File: config.mk
export PLATFORM = ihp-sg13g2
export DESIGN_NAME = regfile_wb_arbiter
export DESIGN_NICKNAME = d
export VERILOG_FILES = /design/src/rtl/regfile_wb_arbiter.sv
export SDC_FILE = /design/constraint.sdc
export NUM_CORES = 1
export LEC_CHECK = 0
export BUFFER_PORTS_ARGS = -buffer_cell sg13g2_buf_2
export CORE_MARGIN = 25
export CORE_UTILIZATION = 52
export DETAILED_ROUTE_END_ITERATION = 12
export HOLD_SLACK_MARGIN = 0.06
export PLACE_DENSITY = 0.88
export SYNTH_ARGS = -nofsm -noshare
export SYNTH_HDL_FRONTEND = slang
export SYNTH_SLANG_ARGS = --single-unit
File: constraint.sdc
create_clock -name clock -period 4.5 [get_ports clock]
set_input_delay 0.9 -clock clock [delete_from_list [all_inputs] [get_ports clock]]
set_output_delay 0.9 -clock clock [all_outputs]
set_load 0.01 [all_outputs]
File: src/rtl/regfile_wb_arbiter.sv
// ---------------------------------------------------------------------------
// regfile_wb_arbiter
// Arbitrates the register file's single write port between the pipeline
// writeback stage (priority) and the multi-cycle mult/div unit. A one-entry
// buffer parks a mult/div result that lost arbitration. If it waits too long,
// the pipeline is stalled for one cycle to drain it. The buffered value is
// bypassed to both read ports, so readers never see a stale register.
//
// Ports
//   clock, ctrl_reset           clock, asynchronous active-high reset
//   p_we/p_reg/p_data           pipeline writeback request
//   m_valid/m_ready/m_reg/m_data mult/div result handshake
//   stall_pipe                  freeze pipeline WB stage this cycle
//   ctrl_writeEnable/ctrl_writeReg/data_writeReg  register file write port
//   ctrl_readRegA/B             register file read addresses
//   byp_hitA/B, byp_data        buffered value overrides read A/B
// ---------------------------------------------------------------------------
module regfile_wb_arbiter #(
  parameter int DATA_W   = 32,
  parameter int ADDR_W   = 5,
  parameter int MAX_WAIT = 4
) (
  input  logic              clock,
  input  logic              ctrl_reset,
  input  logic              p_we,
  input  logic [ADDR_W-1:0] p_reg,
  input  logic [DATA_W-1:0] p_data,
  input  logic              m_valid,
  output logic              m_ready,
  input  logic [ADDR_W-1:0] m_reg,
  input  logic [DATA_W-1:0] m_data,
  output logic              stall_pipe,
  output logic              ctrl_writeEnable,
  output logic [ADDR_W-1:0] ctrl_writeReg,
  output logic [DATA_W-1:0] data_writeReg,
  input  logic [ADDR_W-1:0] ctrl_readRegA,
  input  logic [ADDR_W-1:0] ctrl_readRegB,
  output logic              byp_hitA,
  output logic              byp_hitB,
  output logic [DATA_W-1:0] byp_data
);

  typedef enum logic [1:0] {
    ST_IDLE  = 2'd0,
    ST_HOLD  = 2'd1,
    ST_FORCE = 2'd2
  } state_t;

  localparam logic [3:0]        WAIT_LAST = 4'(MAX_WAIT - 1);
  localparam logic [ADDR_W-1:0] REG_ZERO  = {ADDR_W{1'b0}};
  localparam logic [DATA_W-1:0] DATA_ZERO = {DATA_W{1'b0}};

  state_t            r_state, w_state_nxt;
  logic              r_buf_valid, w_buf_valid_nxt;
  logic [ADDR_W-1:0] r_buf_reg, w_buf_reg_nxt;
  logic [DATA_W-1:0] r_buf_data, w_buf_data_nxt;
  logic [3:0]        r_wait_cnt, w_wait_cnt_nxt;

  logic w_p_wr;
  logic w_m_ready;
  logic w_cap_live;

  // Writes to r0 are architecturally void, so they never count as a write.
  assign w_p_wr     = p_we && (p_reg != REG_ZERO);
  // No same-cycle drain-and-refill: accept only into an empty buffer.
  assign w_m_ready  = !r_buf_valid && !ctrl_reset;
  assign w_cap_live = m_valid && w_m_ready && (m_reg != REG_ZERO);
  assign m_ready    = w_m_ready;

  // State register and holding buffer.
  always_ff @(posedge clock or posedge ctrl_reset) begin
    if (ctrl_reset) begin
      r_state     <= ST_IDLE;
      r_buf_valid <= 1'b0;
      r_buf_reg   <= REG_ZERO;
      r_buf_data  <= DATA_ZERO;
      r_wait_cnt  <= 4'd0;
    end else begin
      r_state     <= w_state_nxt;
      r_buf_valid <= w_buf_valid_nxt;
      r_buf_reg   <= w_buf_reg_nxt;
      r_buf_data  <= w_buf_data_nxt;
      r_wait_cnt  <= w_wait_cnt_nxt;
    end
  end

  // Next-state logic: buffer fill, drain, WAW drop and starvation timeout.
  always_comb begin
    w_state_nxt     = r_state;
    w_buf_valid_nxt = r_buf_valid;
    w_buf_reg_nxt   = r_buf_reg;
    w_buf_data_nxt  = r_buf_data;
    w_wait_cnt_nxt  = r_wait_cnt;
    case (r_state)
      ST_IDLE: begin
        // Only park the result when the pipeline owns the port this cycle;
        // otherwise it passes straight through to the register file.
        if (w_cap_live && w_p_wr) begin
          w_state_nxt     = ST_HOLD;
          w_buf_valid_nxt = 1'b1;
          w_buf_reg_nxt   = m_reg;
          w_buf_data_nxt  = m_data;
          w_wait_cnt_nxt  = 4'd0;
        end else begin
          w_state_nxt = ST_IDLE;
        end
      end
      ST_HOLD: begin
        if (w_p_wr && (p_reg == r_buf_reg)) begin
          // Younger pipeline write supersedes the parked result.
          w_state_nxt     = ST_IDLE;
          w_buf_valid_nxt = 1'b0;
          w_wait_cnt_nxt  = 4'd0;
        end else if (w_p_wr) begin
          if (r_wait_cnt == WAIT_LAST) begin
            w_state_nxt = ST_FORCE;
          end else begin
            w_wait_cnt_nxt = r_wait_cnt + 4'd1;
          end
        end else begin
          // Free slot: buffer drains this cycle.
          w_state_nxt     = ST_IDLE;
          w_buf_valid_nxt = 1'b0;
          w_wait_cnt_nxt  = 4'd0;
        end
      end
      ST_FORCE: begin
        w_state_nxt     = ST_IDLE;
        w_buf_valid_nxt = 1'b0;
        w_wait_cnt_nxt  = 4'd0;
      end
      default: begin
        w_state_nxt     = ST_IDLE;
        w_buf_valid_nxt = 1'b0;
        w_wait_cnt_nxt  = 4'd0;
      end
    endcase
  end

  // Write port select, stall and read bypass outputs.
  always_comb begin
    ctrl_writeEnable = 1'b0;
    ctrl_writeReg    = REG_ZERO;
    data_writeReg    = DATA_ZERO;
    stall_pipe       = 1'b0;
    if (ctrl_reset) begin
      ctrl_writeEnable = 1'b0;
    end else if (r_state == ST_FORCE) begin
      // Pipeline request is ignored; it re-presents it next cycle.
      ctrl_writeEnable = 1'b1;
      ctrl_writeReg    = r_buf_reg;
      data_writeReg    = r_buf_data;
      stall_pipe       = 1'b1;
    end else if (w_p_wr) begin
      ctrl_writeEnable = 1'b1;
      ctrl_writeReg    = p_reg;
      data_writeReg    = p_data;
    end else if (r_buf_valid) begin
      ctrl_writeEnable = 1'b1;
      ctrl_writeReg    = r_buf_reg;
      data_writeReg    = r_buf_data;
    end else if (w_cap_live) begin
      ctrl_writeEnable = 1'b1;
      ctrl_writeReg    = m_reg;
      data_writeReg    = m_data;
    end else begin
      ctrl_writeEnable = 1'b0;
    end

    byp_hitA = r_buf_valid && (ctrl_readRegA == r_buf_reg) && (ctrl_readRegA != REG_ZERO);
    byp_hitB = r_buf_valid && (ctrl_readRegB == r_buf_reg) && (ctrl_readRegB != REG_ZERO);
    byp_data = r_buf_data;
  end

endmodule

File: ihp-sg13g2_excerpts/config.mk
# Some lines of ihp-sg13g2/config.mk
# A value set with ?= is a default, which the design's own settings replace.
export DONT_USE_CELLS += \
sg13g2_lgcp_1 \
sg13g2_sighold \
sg13g2_slgcp_1 \
sg13g2_dfrbp_2
export MIN_ROUTING_LAYER    ?= Metal2
export MAX_ROUTING_LAYER    ?= Metal5
File: ihp-sg13g2_excerpts/tech.lef
# Some lines of ihp-sg13g2/lef/sg13g2_tech.lef
LAYER Metal2
  TYPE ROUTING ;
  DIRECTION VERTICAL ;
  PITCH 0.48 ;
  WIDTH 0.20 ;
END Metal2
LAYER Metal3
  TYPE ROUTING ;
  DIRECTION HORIZONTAL ;
  PITCH 0.42 ;
  WIDTH 0.20 ;
END Metal3
LAYER Metal4
  TYPE ROUTING ;
  DIRECTION VERTICAL ;
  PITCH 0.48 ;
  WIDTH 0.20 ;
END Metal4
LAYER Metal5
  TYPE ROUTING ;
  DIRECTION HORIZONTAL ;
  PITCH 0.42 ;
  WIDTH 0.20 ;
END Metal5
# Some lines of ihp-sg13g2/lef/sg13g2_stdcell.lef
SITE CoreSite
  CLASS CORE ;
  SIZE 0.48 BY 3.78 ;
END CoreSite
File: ihp-sg13g2_excerpts/setRC.tcl
# Some lines of ihp-sg13g2/setRC.tcl
# Resistance in kohm and capacitance in pF, per um of wire. Final timing uses extracted values instead.
set_layer_rc -layer Metal2 -resistance 2.53519E-03 -capacitance 1.69121E-04
set_layer_rc -layer Metal3 -resistance 1.54329E-03 -capacitance 1.82832E-04
set_layer_rc -layer Metal4 -resistance 6.31424E-04 -capacitance 1.66454E-04
set_layer_rc -layer Metal5 -resistance 6.84051E-04 -capacitance 8.57431E-05
set_wire_rc -signal -resistance 2.07259E-03 -capacitance 1.73072E-04
set_wire_rc -clock -resistance 2.48603E-03 -capacitance 1.44812E-04
File: ihp-sg13g2_excerpts/cells.lib
/* Parts of the Liberty data used for synthesis and timing (excerpt, values as in the source). It
   holds, for a selection of cell families, the type with the most instances after synthesis of the
   first run. It also covers part of the worst setup path after layout of the first run. Some of
   that path's arcs have their delay table, with only the index points near the path's slews and
   loads. Of an arc's conditions, only those that set its delay on the path are kept. Further tables
   are examples, with their first few index points only. Other cells, attributes and tables are
   omitted. */
/* ihp-sg13g2/lib/sg13g2_stdcell_typ_1p20V_25C.lib */
library (sg13g2_stdcell_typ_1p20V_25C) {
  delay_model : table_lookup;
  capacitive_load_unit (1,pf);
  leakage_power_unit : "1pW";
  time_unit : "1ns";
  voltage_unit : "1V";
  input_threshold_pct_fall : 50;
  input_threshold_pct_rise : 50;
  nom_temperature : 25;
  nom_voltage : 1.2;
  output_threshold_pct_fall : 50;
  output_threshold_pct_rise : 50;
  slew_lower_threshold_pct_fall : 20;
  slew_lower_threshold_pct_rise : 20;
  slew_upper_threshold_pct_fall : 80;
  slew_upper_threshold_pct_rise : 80;
  operating_conditions (sg13g2_stdcell_typ_1p20V_25C) {
    process : 1;
    temperature : 25;
    voltage : 1.2;
  }
  power_lut_template (POWER_7x7ds1) {
    variable_1 : input_transition_time;
    variable_2 : total_output_net_capacitance;
  }
  lu_table_template (TIMING_DELAY_7x7ds1) {
    variable_1 : input_net_transition;
    variable_2 : total_output_net_capacitance;
  }
  power_lut_template (passive_POWER_7x1ds1) {
    variable_1 : input_transition_time;
  }
  cell (sg13g2_a21o_1) {
    area : 12.7008;
    cell_leakage_power : 158.296;
    pin (X) {
      direction : "output";
      function : "((A1*A2)+B1)";
      max_capacitance : 0.3;
      timing () {
        related_pin : "A2";
        timing_sense : positive_unate;
        timing_type : combinational;
        when : "!B1";
        cell_rise (TIMING_DELAY_7x7ds1) {
          index_1 ("0.0966, 0.174");
          index_2 ("0.001, 0.0234, 0.039, 0.0648");
          values ( \
            "0.117911, 0.188922, 0.232824, 0.304773", \
            "0.142171, 0.214277, 0.258252, 0.330322" \
          );
        }
      }
      internal_power () {
        related_pin : "B1";
        rise_power (POWER_7x7ds1) {
          index_1 ("0.0186, 0.0966, 0.174");
          index_2 ("0.001, 0.0234, 0.039");
          values ( \
            "0.0061412, 0.0065501, 0.00655151", \
            "0.00579136, 0.00613839, 0.00627015", \
            "0.00579832, 0.00602943, 0.00604468" \
          );
        }
      }
    }
    pin (A1) {
      direction : "input";
      capacitance : 0.00271758;
      rise_capacitance : 0.00270998;
      fall_capacitance : 0.00272519;
    }
    pin (A2) {
      direction : "input";
      capacitance : 0.00280734;
      rise_capacitance : 0.00285139;
      fall_capacitance : 0.00276328;
    }
    pin (B1) {
      direction : "input";
      capacitance : 0.00263163;
      rise_capacitance : 0.00269596;
      fall_capacitance : 0.00256731;
    }
  }
  cell (sg13g2_a21oi_1) {
    area : 9.072;
    pin (Y) {
      direction : "output";
      function : "!((A1*A2)+B1)";
      max_capacitance : 0.3;
      timing () {
        related_pin : "A2";
        timing_sense : negative_unate;
        timing_type : combinational;
        cell_fall (TIMING_DELAY_7x7ds1) {
          index_1 ("0.0966, 0.174, 0.3294");
          index_2 ("0.001, 0.0234, 0.039");
          values ( \
            "0.0725252, 0.175583, 0.240124", \
            "0.0914559, 0.207923, 0.275062", \
            "0.117786, 0.261257, 0.336195" \
          );
        }
      }
    }
    pin (A1) {
      direction : "input";
      capacitance : 0.00301392;
      rise_capacitance : 0.00298592;
      fall_capacitance : 0.00304192;
    }
    pin (A2) {
      direction : "input";
      capacitance : 0.00304949;
      rise_capacitance : 0.00309582;
      fall_capacitance : 0.00300316;
    }
    pin (B1) {
      direction : "input";
      capacitance : 0.00287829;
      rise_capacitance : 0.0029488;
      fall_capacitance : 0.00280779;
    }
  }
  cell (sg13g2_buf_1) {
    area : 7.2576;
    pin (X) {
      direction : "output";
      function : "A";
      max_capacitance : 0.3;
      timing () {
        related_pin : "A";
        timing_sense : positive_unate;
        timing_type : combinational;
        cell_rise (TIMING_DELAY_7x7ds1) {
          index_1 ("0.0966, 0.174, 0.3294, 0.6408");
          index_2 ("0.001, 0.0234, 0.039, 0.0648");
          values ( \
            "0.0829743, 0.149228, 0.192875, 0.26469", \
            "0.103788, 0.170779, 0.214343, 0.286279", \
            "0.132908, 0.202704, 0.246186, 0.317797", \
            "0.172056, 0.249008, 0.292117, 0.363637" \
          );
        }
      }
    }
    pin (A) {
      direction : "input";
      capacitance : 0.00226339;
      rise_capacitance : 0.00229273;
      fall_capacitance : 0.00223405;
    }
  }
  cell (sg13g2_buf_2) {
    area : 9.072;
    pin (X) {
      direction : "output";
      function : "A";
      max_capacitance : 0.6;
      timing () {
        related_pin : "A";
        timing_sense : positive_unate;
        timing_type : combinational;
        cell_rise (TIMING_DELAY_7x7ds1) {
          index_1 ("0.0186, 0.0966");
          index_2 ("0.001, 0.0468, 0.078");
          values ( \
            "0.0560683, 0.126202, 0.169967", \
            "0.0935084, 0.164723, 0.20844" \
          );
        }
        cell_fall (TIMING_DELAY_7x7ds1) {
          index_1 ("0.0186, 0.0966");
          index_2 ("0.001, 0.0468, 0.078");
          values ( \
            "0.0610477, 0.122568, 0.157706", \
            "0.0973287, 0.160149, 0.195372" \
          );
        }
      }
    }
    pin (A) {
      direction : "input";
      capacitance : 0.00261926;
      rise_capacitance : 0.002663;
      fall_capacitance : 0.00257552;
    }
  }
  cell (sg13g2_dfrbpq_1) {
    area : 48.9888;
    cell_leakage_power : 510.516;
    pin (Q) {
      direction : "output";
      function : "IQ";
      max_capacitance : 0.3;
    }
    pin (CLK) {
      direction : "input";
      capacitance : 0.00276968;
      rise_capacitance : 0.00296935;
      fall_capacitance : 0.00253673;
      internal_power () {
        rise_power (passive_POWER_7x1ds1) {
          index_1 ("0.0186, 0.0966");
          values ( \
            "0.0110468, 0.0106605" \
          );
        }
      }
    }
    pin (D) {
      direction : "input";
      capacitance : 0.00141962;
      rise_capacitance : 0.00140953;
      fall_capacitance : 0.00142972;
    }
    pin (RESET_B) {
      direction : "input";
      capacitance : 0.00508666;
      rise_capacitance : 0.00509659;
      fall_capacitance : 0.00507838;
    }
    ff (IQ,IQN) {
      clear : "RESET_B'";
      clocked_on : "CLK";
      next_state : "D";
    }
  }
  cell (sg13g2_nand3_1) {
    area : 9.072;
    cell_leakage_power : 87.1848;
    pin (Y) {
      direction : "output";
      function : "!(A*B*C)";
      max_capacitance : 0.3;
    }
    pin (A) {
      direction : "input";
      capacitance : 0.00287977;
      rise_capacitance : 0.00291574;
      fall_capacitance : 0.0028438;
    }
    pin (B) {
      direction : "input";
      capacitance : 0.00300949;
      rise_capacitance : 0.00311491;
      fall_capacitance : 0.00290407;
    }
    pin (C) {
      direction : "input";
      capacitance : 0.00297917;
      rise_capacitance : 0.00310025;
      fall_capacitance : 0.00285809;
    }
  }
  cell (sg13g2_nor2_1) {
    area : 7.2576;
    pin (Y) {
      direction : "output";
      function : "!(A+B)";
      max_capacitance : 0.3;
      timing () {
        related_pin : "B";
        timing_sense : negative_unate;
        timing_type : combinational;
        cell_rise (TIMING_DELAY_7x7ds1) {
          index_1 ("0.0186, 0.0966");
          index_2 ("0.001, 0.0234");
          values ( \
            "0.0354437, 0.167884", \
            "0.0583183, 0.203188" \
          );
        }
      }
    }
    pin (A) {
      direction : "input";
      capacitance : 0.00304068;
      rise_capacitance : 0.00301218;
      fall_capacitance : 0.00306918;
    }
    pin (B) {
      direction : "input";
      capacitance : 0.00291906;
      rise_capacitance : 0.00299277;
      fall_capacitance : 0.00284534;
    }
  }
  cell (sg13g2_nor4_2) {
    area : 21.7728;
    pin (Y) {
      direction : "output";
      function : "!(A+B+C+D)";
      max_capacitance : 0.6;
      timing () {
        related_pin : "A";
        timing_sense : negative_unate;
        timing_type : combinational;
        cell_rise (TIMING_DELAY_7x7ds1) {
          index_1 ("0.0186, 0.0966");
          index_2 ("0.001, 0.0468");
          values ( \
            "0.111204, 0.386114", \
            "0.13666, 0.41212" \
          );
        }
      }
    }
    pin (A) {
      direction : "input";
      capacitance : 0.00575888;
      rise_capacitance : 0.00569235;
      fall_capacitance : 0.0058254;
    }
    pin (B) {
      direction : "input";
      capacitance : 0.00571716;
      rise_capacitance : 0.00569981;
      fall_capacitance : 0.0057345;
    }
    pin (C) {
      direction : "input";
      capacitance : 0.00567206;
      rise_capacitance : 0.00570015;
      fall_capacitance : 0.00564397;
    }
    pin (D) {
      direction : "input";
      capacitance : 0.00553397;
      rise_capacitance : 0.00571868;
      fall_capacitance : 0.00534926;
    }
  }
}
======== Word-level counts from Yosys, hierarchy flattened ========
Index checks and enable logic that the tools add are counted.
operators by class
  add/subtract/negate cells ............... 1
  equality and inequality tests ........... 10
  muxes and demuxes ....................... 31
  reductions and logical operators ........ 20
operators by type and width
  kind                                                                    count
  32-bit two-way mux                                                      5
  5-bit two-way mux                                                       5
  5-bit nonzero test                                                      4
  4-bit two-way mux                                                       4
  5-bit equality test                                                     3
  1-bit two-way mux                                                       11
  1-bit logical AND                                                       10
  4-bit != test (second input constant)                                   2
  4-bit one-hot mux with 2 select lines                                   1
  2-bit two-way mux                                                       3
  2-bit AND reduction                                                     3
  4-bit by 1-bit adder with 4-bit output (second input constant)          1
  4-bit by 2-bit equality test with 1-bit output (second input constant)  1
  2-bit one-hot mux with 2 select lines                                   1
  3-bit != test (second input constant)                                   1
  2-bit by 1-bit equality test with 1-bit output (second input constant)  1
  2-bit equality test (second input constant)                             1
  1-bit zero test                                                         2
  2-bit zero test                                                         1
  2-bit != test (second input constant)                                   1
  1-bit one-hot mux with 2 select lines                                   1
word-level totals
  register bits after elaboration ......... 44
  input bits .............................. 88
  output and inout port bits .............. 74
  logic and storage cells ................. 67

======== Depth between registers and ports, before layout ========
Gate-level depths: netlist of the first run.
  depth in word-level cells ............... 9
  gate-level depth with buffers ........... 8
  gate-level depth less buffers ........... 5

======== Worst setup path after synthesis of the first run ========
No wires, ideal clock.
  path type ............................... input to output
  from .................................... in p_reg[2]
  to ...................................... out data_writeReg[10]
  data arrival time ....................... 1.803 ns
  required time ........................... 3.600 ns
  path slack .............................. 1.797 ns
  stages .................................. 8
  buffers on the path ..................... 3
  cell sequence ........................... nor4_2 -> a21o_1 -> buf_2 -> nand4_1 -> buf_1 -> buf_2 -> o21ai_1 -> a21o_1
between the ends
  cells in the longest elaborated chain, start to end .. 5
RTL lines
  item                line  source
  start, declared     26    input logic [ADDR_W-1:0] p_reg,
  5-bit nonzero test  64    assign w_p_wr = p_we && (p_reg != REG_ZERO);
  1-bit logical AND   64
  32-bit two-way mux  154   end else if (w_p_wr) begin
  32-bit two-way mux  148   end else if (r_state == ST_FORCE) begin
  32-bit two-way mux  146   if (ctrl_reset) begin
  end, declared       35    output logic [DATA_W-1:0] data_writeReg,
Every way passes these cells.

======== Worst setup path in the final report of the first run ========
  from .................................... in p_reg[2]
  to ...................................... out data_writeReg[31]
The elaborated chain is that of the path after synthesis.

======== Use of the excerpt's cells after synthesis of the first run ========
cells by type
  library cell                   count  area of all instances (µm²)
  dfrbpq_1                       44     2,155.5
  nand3_1                        44     399.2
  a21o_1                         39     495.3
  a21oi_1                        13     117.9
  buf_2                          11     99.8
  buf_1                          11     79.8
  nor2_1                         10     72.6
  nor4_2                         1      21.8
  types not in the excerpt (19)  161    1,779.9
  all cells                      334    5,221.8

======== Cell delays on the worst setup path of the routed design of the first run ========
With extracted wires. A load is pins plus wire; the timer also models wire resistance, so a delay can differ from the table's value at that load.
launch
  path type ............................... input to output
  input arrival ........................... 0.9000 ns
arcs
  library cell  arc      transitions   wire delay to the input (ns)  slew at the input (ns)  output load (pF)  cell delay (ns)
  buf_2         A to X   fall to fall  0.0002                        0.0003                  0.0170            0.0738
  nor4_2        A to Y   fall to rise  0.0002                        0.0374                  0.0140            0.1956
  a21o_1        A2 to X  rise to rise  0.0001                        0.1729                  0.0289            0.2292
  a21oi_1       A2 to Y  rise to fall  0.0002                        0.1261                  0.0035            0.0920
  nor2_1        B to Y   fall to rise  0.0000                        0.0638                  0.0225            0.1826
  buf_1         A to X   rise to rise  0.0001                        0.2005                  0.0226            0.1737
  buf_1         A to X   rise to rise  0.0002                        0.1006                  0.0343            0.1804
  buf_1         A to X   rise to rise  0.0007                        0.1454                  0.0330            0.1894
  a21o_1        A2 to X  rise to rise  0.0004                        0.1405                  0.0043            0.1422
  buf_2         A to X   rise to rise  0.0000                        0.0344                  0.0169            0.0880
end of the path
  data arrival time ....................... 2.4491 ns
  required time ........................... 3.6000 ns
  path slack .............................. 1.1509 ns

==> results of run 1 <==
-- worst max-delay path, stage by stage --
cell     delay, ns
buf_2         0.07
nor4_2        0.20
a21o_1        0.23
a21oi_1       0.09
nor2_1        0.18
buf_1         0.17
buf_1         0.18
buf_1         0.19
a21o_1        0.14
buf_2         0.09
-- final cells by class --
| type | instances | area [um^2] | share of cell area, % |
|---|---|---|---|
| Multi-Input combinational cell | 229 | 2640 | 38.6 |
| Clock inverter | 4 | 21.8 | 0.319 |
| Clock buffer | 9 | 131 | 1.91 |
| Inverter | 37 | 201 | 2.95 |
| Sequential cell | 44 | 2160 | 31.6 |
| Timing Repair Buffer | 191 | 1680 | 24.6 |
-- logic make-up (layout without fill, tap and decap cells) --
| family | count (synthesis) | count (layout) | synth area share, % |
|---|---|---|---|
| buffers and inverters | 61 | 241 | 8.20 |
| xor gates and xnor gates | 14 | 14 | 3.89 |
| and+or+nand+nor | 89 | 89 | 15.5 |
| muxes | 37 | 37 | 12.9 |
| AOI/OAI and AO/OA | 89 | 89 | 18.3 |
| DFF | 44 | 44 | 41.3 |
-- final timing paths --
| path | from | end | cells after the start |
|---|---|---|---|
| setup / recovery | p_reg[2] | data_writeReg[31] | 10 |
| setup reg to reg | r_buf_valid$_DFFE_PP0P_ | byp_data[13]$_DFFE_PP0P_ | 8 |
| max in group asynchronous | ctrl_reset | byp_data[18]$_DFFE_PP0P_ | 6 |
| hold / removal | r_wait_cnt[0]$_DFFE_PP0P_ | r_wait_cnt[0]$_DFFE_PP0P_ | 2 |
| min in group asynchronous | ctrl_reset | r_buf_reg[0]$_DFFE_PP0P_ | 3 |
| hold reg to reg | r_wait_cnt[0]$_DFFE_PP0P_ | r_wait_cnt[0]$_DFFE_PP0P_ | 2 |
-- layer usage --
| layer | vias up | GRT usage, % |
|---|---|---|
| Metal3 | 88 | 12.7 |
| Metal2 | 1325 | 24.0 |
| Metal1 | 1538 | - |
| Metal5 | - | 0 |
| Metal4 | 2 | 0.146 |
-- stage by stage --
stage	total power [mW]	std cells	instance area [um^2]	util, %
after CTS	1.51	514	6830	69.9
after global placement	1.34	501	6670	68.3
after floorplan	1.11	334	5220	-
after detailed placement	1.35	501	6670	68.3
final	1.50	514	6830	69.9
after global routing	1.59	514	6830	69.9
-- power by group --
part	switching, mW	internal (mW)
combinational	0.207	0.260
sequential	0.108	0.766
clock	0.0840	0.0761
-- synthesized netlist by cell type (2+ instances only) --
| library cell | instances | area share, % |
|---|---|---|
| nand3_1 | 44 | 7.6 |
| o21ai_1 | 35 | 6.1 |
| nand3b_1 | 2 | 0.49 |
| nand2_1 | 10 | 1.4 |
| buf_1 | 11 | 1.5 |
| xor2_1 | 7 | 1.9 |
| xnor2_1 | 7 | 1.9 |
| or2_1 | 4 | 0.69 |
| inv_1 | 37 | 3.9 |
| and2_1 | 2 | 0.35 |
| nand2b_1 | 3 | 0.52 |
| nor2b_1 | 3 | 0.52 |
| dfrbpq_1 | 44 | 41 |
| nor3_1 | 4 | 0.69 |
| nor2_1 | 10 | 1.4 |
| buf_8 | 2 | 0.90 |
| a21o_1 | 39 | 9.5 |
| nor4_1 | 3 | 0.63 |
| buf_2 | 11 | 1.9 |
| a21oi_1 | 13 | 2.3 |
| mux2_1 | 37 | 13 |
-- placed cells by master, fill, tap and decap left out, types with 7 or more instances in the layout --
cell	netlist	routed
buf_2	11	161
a21o_1	39	39
nand3_1	44	44
nor2_1	10	10
xnor2_1	7	7
nand2_1	10	10
a21oi_1	13	13
buf_1	11	30
xor2_1	7	7
buf_4	0	9
inv_1	37	41
o21ai_1	35	35
mux2_1	37	37
dfrbpq_1	44	44
==> results.md, run 1 <==
- Total grt overflow: 0
- Gr usage total: 8.89%
- Number of H-tree levels: 3
- Synthesized cell area: 0.00522 mm^2
- Arrival time at the worst endpoint: 2.45 ns
- Clock Tree Root: buf_4
- #FFs+latches synth: 44
- CTS tree: done
- Total Neg Setup Slack: 0 ns
- Fillers: 508
- Via/cell ratio: 5.75
- Vias in the first global route: 2995
- Crit Path Class: in -> out
- Clock buffer depth: 2
- Die Height: 150 um
- Avg WL per Cell: 28.8 um
- Post-Route Skew: 0.00666 ns
- Final Hold Fails: 0
- Minimum hold slack: 0.315 ns
- Rows: 26
- Layout cell share with drive strength beyond 1: 33.9%
- Global-route wire length before repair: 21800 um
- Clk Latency, worst-skew pair: 0.23 ns
- Syn avg cell area: 15.6 um^2
- R2R setup slack: 2.56 ns
- Synth-to-Final Area Change: 30.7%
- IO Port Bufs: 161
- I/O Pins: 162
- CP Launch Type: input port
- Pwr Density: 220 mW/mm^2
- Antenna cells: 0
- RSZ-0062 raised after global routing: false
- Routed Wire Length: 14800 um
- Min Clock Period, post-route: 3.35 ns
- Main flop type after synthesis: dfrbpq_1
- Clock sink count: 44
- Die Area: 0.0226 mm^2
- Peak VDD IR: 2.11 mV
- Hold crit path type: reg -> reg
- Max-slew violations: 0
- Cts hold-fix bufs: 0
- CTS Buf Count: 9
- Post-synthesis instance total: 334
- DPL Wire Length: 12700 um
- Initial antenna violation count: 0
- Max-Cap Viols: 0
- Gpl congestion: 0.591
- Post-CTS setup buffers: 0
- Antenna-violating nets left: 0
- Rel. slew slack: 84.2%
- Initial Utilization: 53.5%
- Status: finished clean
- Layout Nets: 600
- Max reg flops: 32
- Fmax: 299 MHz
- Via count: 2953
- # DRC: 0
- Pre-antenna DRT Iters: 4
- Tap cell count: 0
- Final setup viols: 0
- CTS clk-pin slew, worst paths: 0.04 ns
- Wl on Metal2: 8110 um
- Seq/Total Area, Yosys: 41.3%
- Ys Warns: 1
- CP max FO: 8
- Post-CTS sizing: 0
- CP Data Required Time: 3.60 ns
- Max-fanout violation count: 0
- Place WS: 1.17 ns
- Syn_nets: 422
- Metal3 routed WL: 6190 um
- Pin count of the biggest net entering global routing: 9
- Metal4 wire len: 494 um
- Core area: 0.00977 mm^2
- Period Utilization, post-route: 74.4%
- Lkg Pwr: 222 nW
- Die Width: 150 um
- Worst Slack Setup Final: 1.15 ns
- CP Capture Type: primary output
- Drt initial violations: 222
- Least-Margin Pin Slew: 0.395 ns
- Post-synthesis cell type count: 27
- Top sig layer: Metal5
Power figures use the tool's default switching activity.
==> run 2: changes to the inputs <==
--- a/config.mk
+++ b/config.mk
@@ -5,12 +5,13 @@
 export SDC_FILE = /design/constraint.sdc
 export NUM_CORES = 1
 export LEC_CHECK = 0
+export ABC_AREA = 1
 export BUFFER_PORTS_ARGS = -buffer_cell sg13g2_buf_2
 export CORE_MARGIN = 25
-export CORE_UTILIZATION = 52
+export CORE_UTILIZATION = 49
 export DETAILED_ROUTE_END_ITERATION = 12
 export HOLD_SLACK_MARGIN = 0.06
-export PLACE_DENSITY = 0.88
+export PLACE_DENSITY = 0.82
 export SYNTH_ARGS = -nofsm -noshare
 export SYNTH_HDL_FRONTEND = slang
 export SYNTH_SLANG_ARGS = --single-unit
==> constraint.sdc (replaced) <==
create_clock -name clock -period 3.5 [get_ports clock]
set_input_delay 0.7 -clock clock [delete_from_list [all_inputs] [get_ports clock]]
set_output_delay 0.7 -clock clock [all_outputs]
set_load 0.01 [all_outputs]
==> run 2 against run 1 <==
Against the previous run: core utilization down 2.9 points; register-to-register slack got worse by 0.74 ns; global-route usage grew 0.14 points; worst setup slack got worse by 0.48 ns; cell area increased by 6.3%; clock power rose by 31%; via count grew 24%; routed wire length up 11%; critical path depth grew 2; combinational power grew 37%; die area rose by 8.6%; non-clock buffer count is 14 higher; largest power group unchanged.
==> results.md, run 2 <==
- Status: finished clean
- Ys Warns: 1
- IO Port Bufs: 161
- Hold crit path type: reg -> reg
- Commonest cells post-synth: 99 x nand2_1, 74 x a21oi_1, 57 x inv_1
- Gpl congestion: 0.596
- Pwr Density: 274 mW/mm^2
- Die Height: 157 um
- RSZ-0062 raised after global routing: false
- Most common cell in the netlist: nand2_1
- Gr usage total: 9.03%
- Wl on Metal2: 8820 um
- Synthesized cell area: 0.00556 mm^2
- Pre-antenna DRT Iters: 5
- Period Utilization, post-route: 80.8%
- Minimum hold slack: 0.306 ns
- CTS Buf Count: 9
- Yosys top cell by area: dfrbpq_1
- Clock sink count: 44
- Reg-to-Reg Start: r_buf_valid$_DFFE_PP0P_
- RR Endpoint: byp_data[6]$_DFFE_PP0P_
- Top cell type's share of synthesized area: 38.7%
- Via count: 3671
- Antenna-violating nets left: 0
- Main flop type after synthesis: dfrbpq_1
- Metal4 wire len: 625 um
- Post-placement cell area: 0.00710 mm^2
- I/O Pins: 162
- Die Area: 0.0245 mm^2
- Fin area: 0.00725 mm^2
- Arrival time at the worst endpoint: 2.13 ns
- DPL Wire Length: 14200 um
- Post-synthesis cell type count: 21
- Metal3 routed WL: 6980 um
- Final setup viols: 0
- Place WS: 0.693 ns
- Max reg flops: 32
- Routed Wire Length: 16400 um
- CP Capture Type: primary output
- Fillers: 604
- Post-placement cell count: 640
- Multi-input logic area: 0.00286 mm^2
- Lkg Pwr: 257 nW
- Peak VDD IR: 2.99 mV
- Commonest cells after routing, fill and taps aside: 161 x buf_2, 99 x nand2_1, 74 x a21oi_1
- CTS tree: done
- Core area: 0.0108 mm^2
- Global-route wire length before repair: 24500 um
- Post-CTS setup buffers: 0
- Syn_nets: 550
- Die Width: 157 um
- Initial antenna violation count: 0
- Via/cell ratio: 5.62
- Max-Cap Viols: 0
- Fmax: 354 MHz
- Worst Slack Setup Final: 0.672 ns
- Initial Utilization: 51.4%
- R2R depth: 10
- Max-fanout violation count: 0
- Avg WL per Cell: 25.1 um
- Power, Total: 1.99 mW
- Post-synthesis instance total: 462
- Drt initial violations: 164
- Layout cell share with drive strength beyond 1: 26.5%
- Total Neg Setup Slack: 0 ns
- Syn avg cell area: 12.0 um^2
- Synth top area cells: dfrbpq_1 39%, nand2_1 13%, a21oi_1 12%
- Synth-to-Final Area Change: 30.4%
- R2R setup slack: 1.82 ns
- Final Non-Filler Cells: 653
- Final Util: 67.0%
- Commonest non-fill, non-tap cell in the layout: buf_2
- #FFs+latches synth: 44
- Clock Tree Root: buf_4
- Crit Path Class: in -> out
- CTS clk-pin slew, worst paths: 0.05 ns
- Antenna cells: 0
- Seq/Total Area, Yosys: 38.7%
- Post-CTS sizing: 0
- Layout Nets: 739
- Rel. slew slack: 86.3%
- Vias in the first global route: 3554
- Final Hold Fails: 0
- Rows: 27
- Max-slew violations: 0
- Min-delay src: byp_data[28]$_DFFE_PP0P_
- Tap cell count: 0
- Total grt overflow: 0
- Min Clock Period, post-route: 2.83 ns
- CP Launch Type: input port
- Post-Route Skew: 0.00412 ns
- Worst Hold End: byp_data[28]$_DFFE_PP0P_
- Number of H-tree levels: 3
- Least-Margin Pin Slew: 0.343 ns
- # DRC: 0
- Hold depth: 2
- FF+latch area: 0.00216 mm^2
- Clock buffer depth: 2
- Pin count of the biggest net entering global routing: 9
- CP max FO: 8
- Clk Latency, worst-skew pair: 0.23 ns
- CP Data Required Time: 2.80 ns
- Cts hold-fix bufs: 0
-- run 2: changes by cell type after synthesis, sizes merged, moves of 36 or more --
cell,previous run,this run
mux2,37,0
nand2,10,101
nor2,11,50
a21oi,14,74
a21o,39,0
nand3,44,8
-- run 2: kinds of logic after synthesis --
| kind of cell | after synthesis | synth area share, % |
|---|---|---|
| and+or+nand+nor | 199 | 27.8 |
| DFF | 44 | 38.7 |
| buffers and inverters | 84 | 9.94 |
| xor gates and xnor gates | 12 | 3.13 |
| AOI/OAI and AO/OA | 123 | 20.3 |
-- run 2: worst max path at each step --
stage / from / endpoint / slack [ns]
2_1_floorplan: p_reg[1] / ctrl_writeReg[1] / 1.31
3_3_place_gp: p_reg[1] / data_writeReg[12] / 0.81
3_5_place_dp: p_reg[3] / data_writeReg[20] / 0.69
4_1_cts: p_reg[3] / data_writeReg[20] / 0.70
5_1_grt: p_reg[3] / data_writeReg[20] / 0.53
6_report: p_reg[3] / data_writeReg[20] / 0.67
-- run 2: report_power, final --
part	internal, mW	total (mW)	switching, mW
clock network	0.0979	0.209	0.111
registers	0.994	1.13	0.141
logic	0.288	0.642	0.354
total	1.38	1.99	0.606
-- run 2: per-layer routing --
metal | share of wire (%) | global-route usage (%)
Metal2 | 54 | 23.7
Metal3 | 43 | 13.6
Metal4 | 3.8 | 0.0189
Metal5 | 0 | 0
-- run 2: area by class of cell --
type	count	share of cell area, %
Clock buffer	9	1.80
Clock inverter	4	0.300
Inverter	57	4.28
Multi-Input combinational cell	334	39.4
Sequential cell	44	29.7
Timing Repair Buffer	205	24.5
-- run 2: worst max-delay path, stage by stage --
cell     delay [ns]
buf_2          0.07
nor2_1         0.10
nand3_1        0.09
nand2_1        0.10
nand2_1        0.08
inv_1          0.12
buf_1          0.19
buf_1          0.16
buf_1          0.19
a21oi_1        0.11
a21oi_1        0.10
buf_2          0.11
==> run 3: changes to the inputs <==
==> constraint.sdc (replaced) <==
create_clock -name clock -period 2.9 [get_ports clock]
set_input_delay 0.58 -clock clock [delete_from_list [all_inputs] [get_ports clock]]
set_output_delay 0.58 -clock clock [all_outputs]
set_load 0.01 [all_outputs]
==> run 3 against run 2 <==
Against the previous run: core utilization rose by 0.23 points; worst setup slack lost 0.22 ns; sequential share of layout area is 0.10 points lower; first-iteration DRC count increased by 3.7%; clock power up 19%; global-route usage rose by 0.12 points; count of clock-buffer cells in the layout unchanged; critical path depth fell by 3; routed wire length increased by 1.5%; critical endpoint is now data_writeReg[8]; highest routed layer unchanged.
==> results.md, run 3 (synthesized netlist as in run 2, its figures left out) <==
- Layout Nets: 742
- Post-Route Skew: 0.00601 ns
- Max-Cap Viols: 0
- Layout cell share with drive strength beyond 1: 26.7%
- CTS Buf Count: 9
- Gpl congestion: 0.596
- Synth-to-Final Area Change: 30.8%
- CTS tree: done
- Psw: 0.738 mW
- CP Launch Type: input port
- CTS clk-pin slew, worst paths: 0.04 ns
- Multi-input logic area: 0.00286 mm^2
- Final setup viols: 0
- Peak VDD IR: 6.76 mV
- Initial antenna violation count: 0
- Pin count of the biggest net entering global routing: 9
- Min Clock Period, post-route: 2.45 ns
- Final Hold Fails: 0
- Comb pwr share: 32.4%
- Arrival time at the worst endpoint: 1.87 ns
- # DRC: 0
- Clk network pwr share: 10.4%
- Pre-antenna DRT Iters: 4
- Rel. slew slack: 86.9%
- Post-CTS setup buffers: 0
- Routed Wire Length: 16700 um
- Antenna cells: 0
- Internal cell power: 1.67 mW
- Final Non-Filler Cells: 656
- CP max FO: 8
- Hold crit path type: reg -> reg
- Clock buffer depth: 2
- Total grt overflow: 0
- Rows: 27
- Die Area: 0.0245 mm^2
- Part of the power in registers: 57.2%
- Core area: 0.0108 mm^2
- Period Utilization, post-route: 84.3%
- Max-slew violations: 0
- Via count: 3715
- Antenna-violating nets left: 0
- Gr usage total: 9.14%
- Number of H-tree levels: 3
- Avg WL per Cell: 25.4 um
- CP Capture Type: primary output
- Max incr delay on CP: 0.31 ns
- Fillers: 597
- Post-placement cell count: 643
- Status: finished clean
- IO Port Bufs: 161
- Pwr Density: 331 mW/mm^2
- Crit Path Class: in -> out
- Total Neg Setup Slack: 0 ns
- Fmax: 409 MHz
- Die Height: 157 um
- Vias in the first global route: 3648
- Cts hold-fix bufs: 0
- RSZ-0062 raised after global routing: false
- Clock sink count: 44
- Post-CTS sizing: 0
- Final Util: 67.2%
- Switching share of total power: 30.6%
- Hold depth: 2
- Max reg flops: 32
- Global-route wire length before repair: 24800 um
- FF+latch area: 0.00216 mm^2
- Drt initial violations: 170
- Tap cell count: 0
- R2R depth: 9
- Clock Tree Root: buf_4
- CP max-delay cell: o21ai_1
- I/O Pins: 162
- Minimum hold slack: 0.307 ns
- Via/cell ratio: 5.66
- Clk Latency, worst-skew pair: 0.23 ns
- CP Data Required Time: 2.32 ns
- Commonest cells after routing, fill and taps aside: 163 x buf_2, 99 x nand2_1, 74 x a21oi_1
- Max-fanout violation count: 0
- Die Width: 157 um
- CP cell instances: buf_2 -> nor3_1 -> a21oi_1 -> o21ai_1 -> buf_2 -> buf_1 -> nand2_1 -> a21oi_1 -> buf_2
- Most frequent CP cell: buf_2
- Least-Margin Pin Slew: 0.327 ns
- DPL Wire Length: 14300 um
- Commonest non-fill, non-tap cell in the layout: buf_2
- Initial Utilization: 51.4%
- Lkg Pwr: 260 nW
==> run 3: cell types whose count changed in the layout (fill, tap and decap cells not counted) <==
cell   previous run  this run
buf_1            44        45
buf_2           161       163
==> run 3: worst paths after layout <==
kind,slack [ns],start,endpoint
max in group asynchronous,1.44,ctrl_reset,r_buf_reg[4]$_DFFE_PP0P_
max,0.45,p_reg[1],data_writeReg[8]
min in group asynchronous,0.91,ctrl_reset,r_buf_reg[0]$_DFFE_PP0P_
max reg2reg,1.28,r_buf_valid$_DFFE_PP0P_,byp_data[23]$_DFFE_PP0P_
min,0.31,byp_data[26]$_DFFE_PP0P_,byp_data[26]$_DFFE_PP0P_
min reg2reg,0.31,byp_data[26]$_DFFE_PP0P_,byp_data[26]$_DFFE_PP0P_
==> run 3: area by class of cell <==
| cell class | instances | share of cell area [%] |
|---|---|---|
| clock buffer | 9 | 1.79 |
| clock inverter | 4 | 0.299 |
| inverter | 57 | 4.26 |
| multi-input combinational | 334 | 39.2 |
| sequential | 44 | 29.6 |
| timing repair buffer | 208 | 24.8 |
==> run 3: worst max-delay path, delay by kind of cell <==
kind / cells / cell delay (ns)
buf+inv: 4 / 0.54
simple gates: 2 / 0.20
compound gates: 3 / 0.54
==> run 3: power by group through the flow <==
stage	Sequential [mW]	Combinational (mW)	Clock, mW
final	1.38	0.781	0.249
after global routing	1.41	0.863	0.282
after global placement	1.38	0.761	0
after floorplan	1.38	0.366	0
after CTS	1.38	0.786	0.255
after detailed placement	1.38	0.786	0
==> run 3: per-stage QoR <==
| step | total power, mW | cell area (um^2) | setup WS, ns |
|---|---|---|---|
| 2_1_floorplan | 1.75 | 5560 | 0.954 |
| 3_3_place_gp | 2.14 | 7130 | 0.578 |
| 3_5_place_dp | 2.17 | 7130 | 0.485 |
| 4_1_cts | 2.42 | 7280 | 0.480 |
| 5_1_grt | 2.55 | 7280 | 0.352 |
| 6_report | 2.41 | 7280 | 0.454 |
==> run 3: per-layer routing <==
layer	global-route usage, %	wire length, um
Metal5	0	0
Metal4	0.0943	626
Metal3	13.8	7110
Metal2	23.8	8940
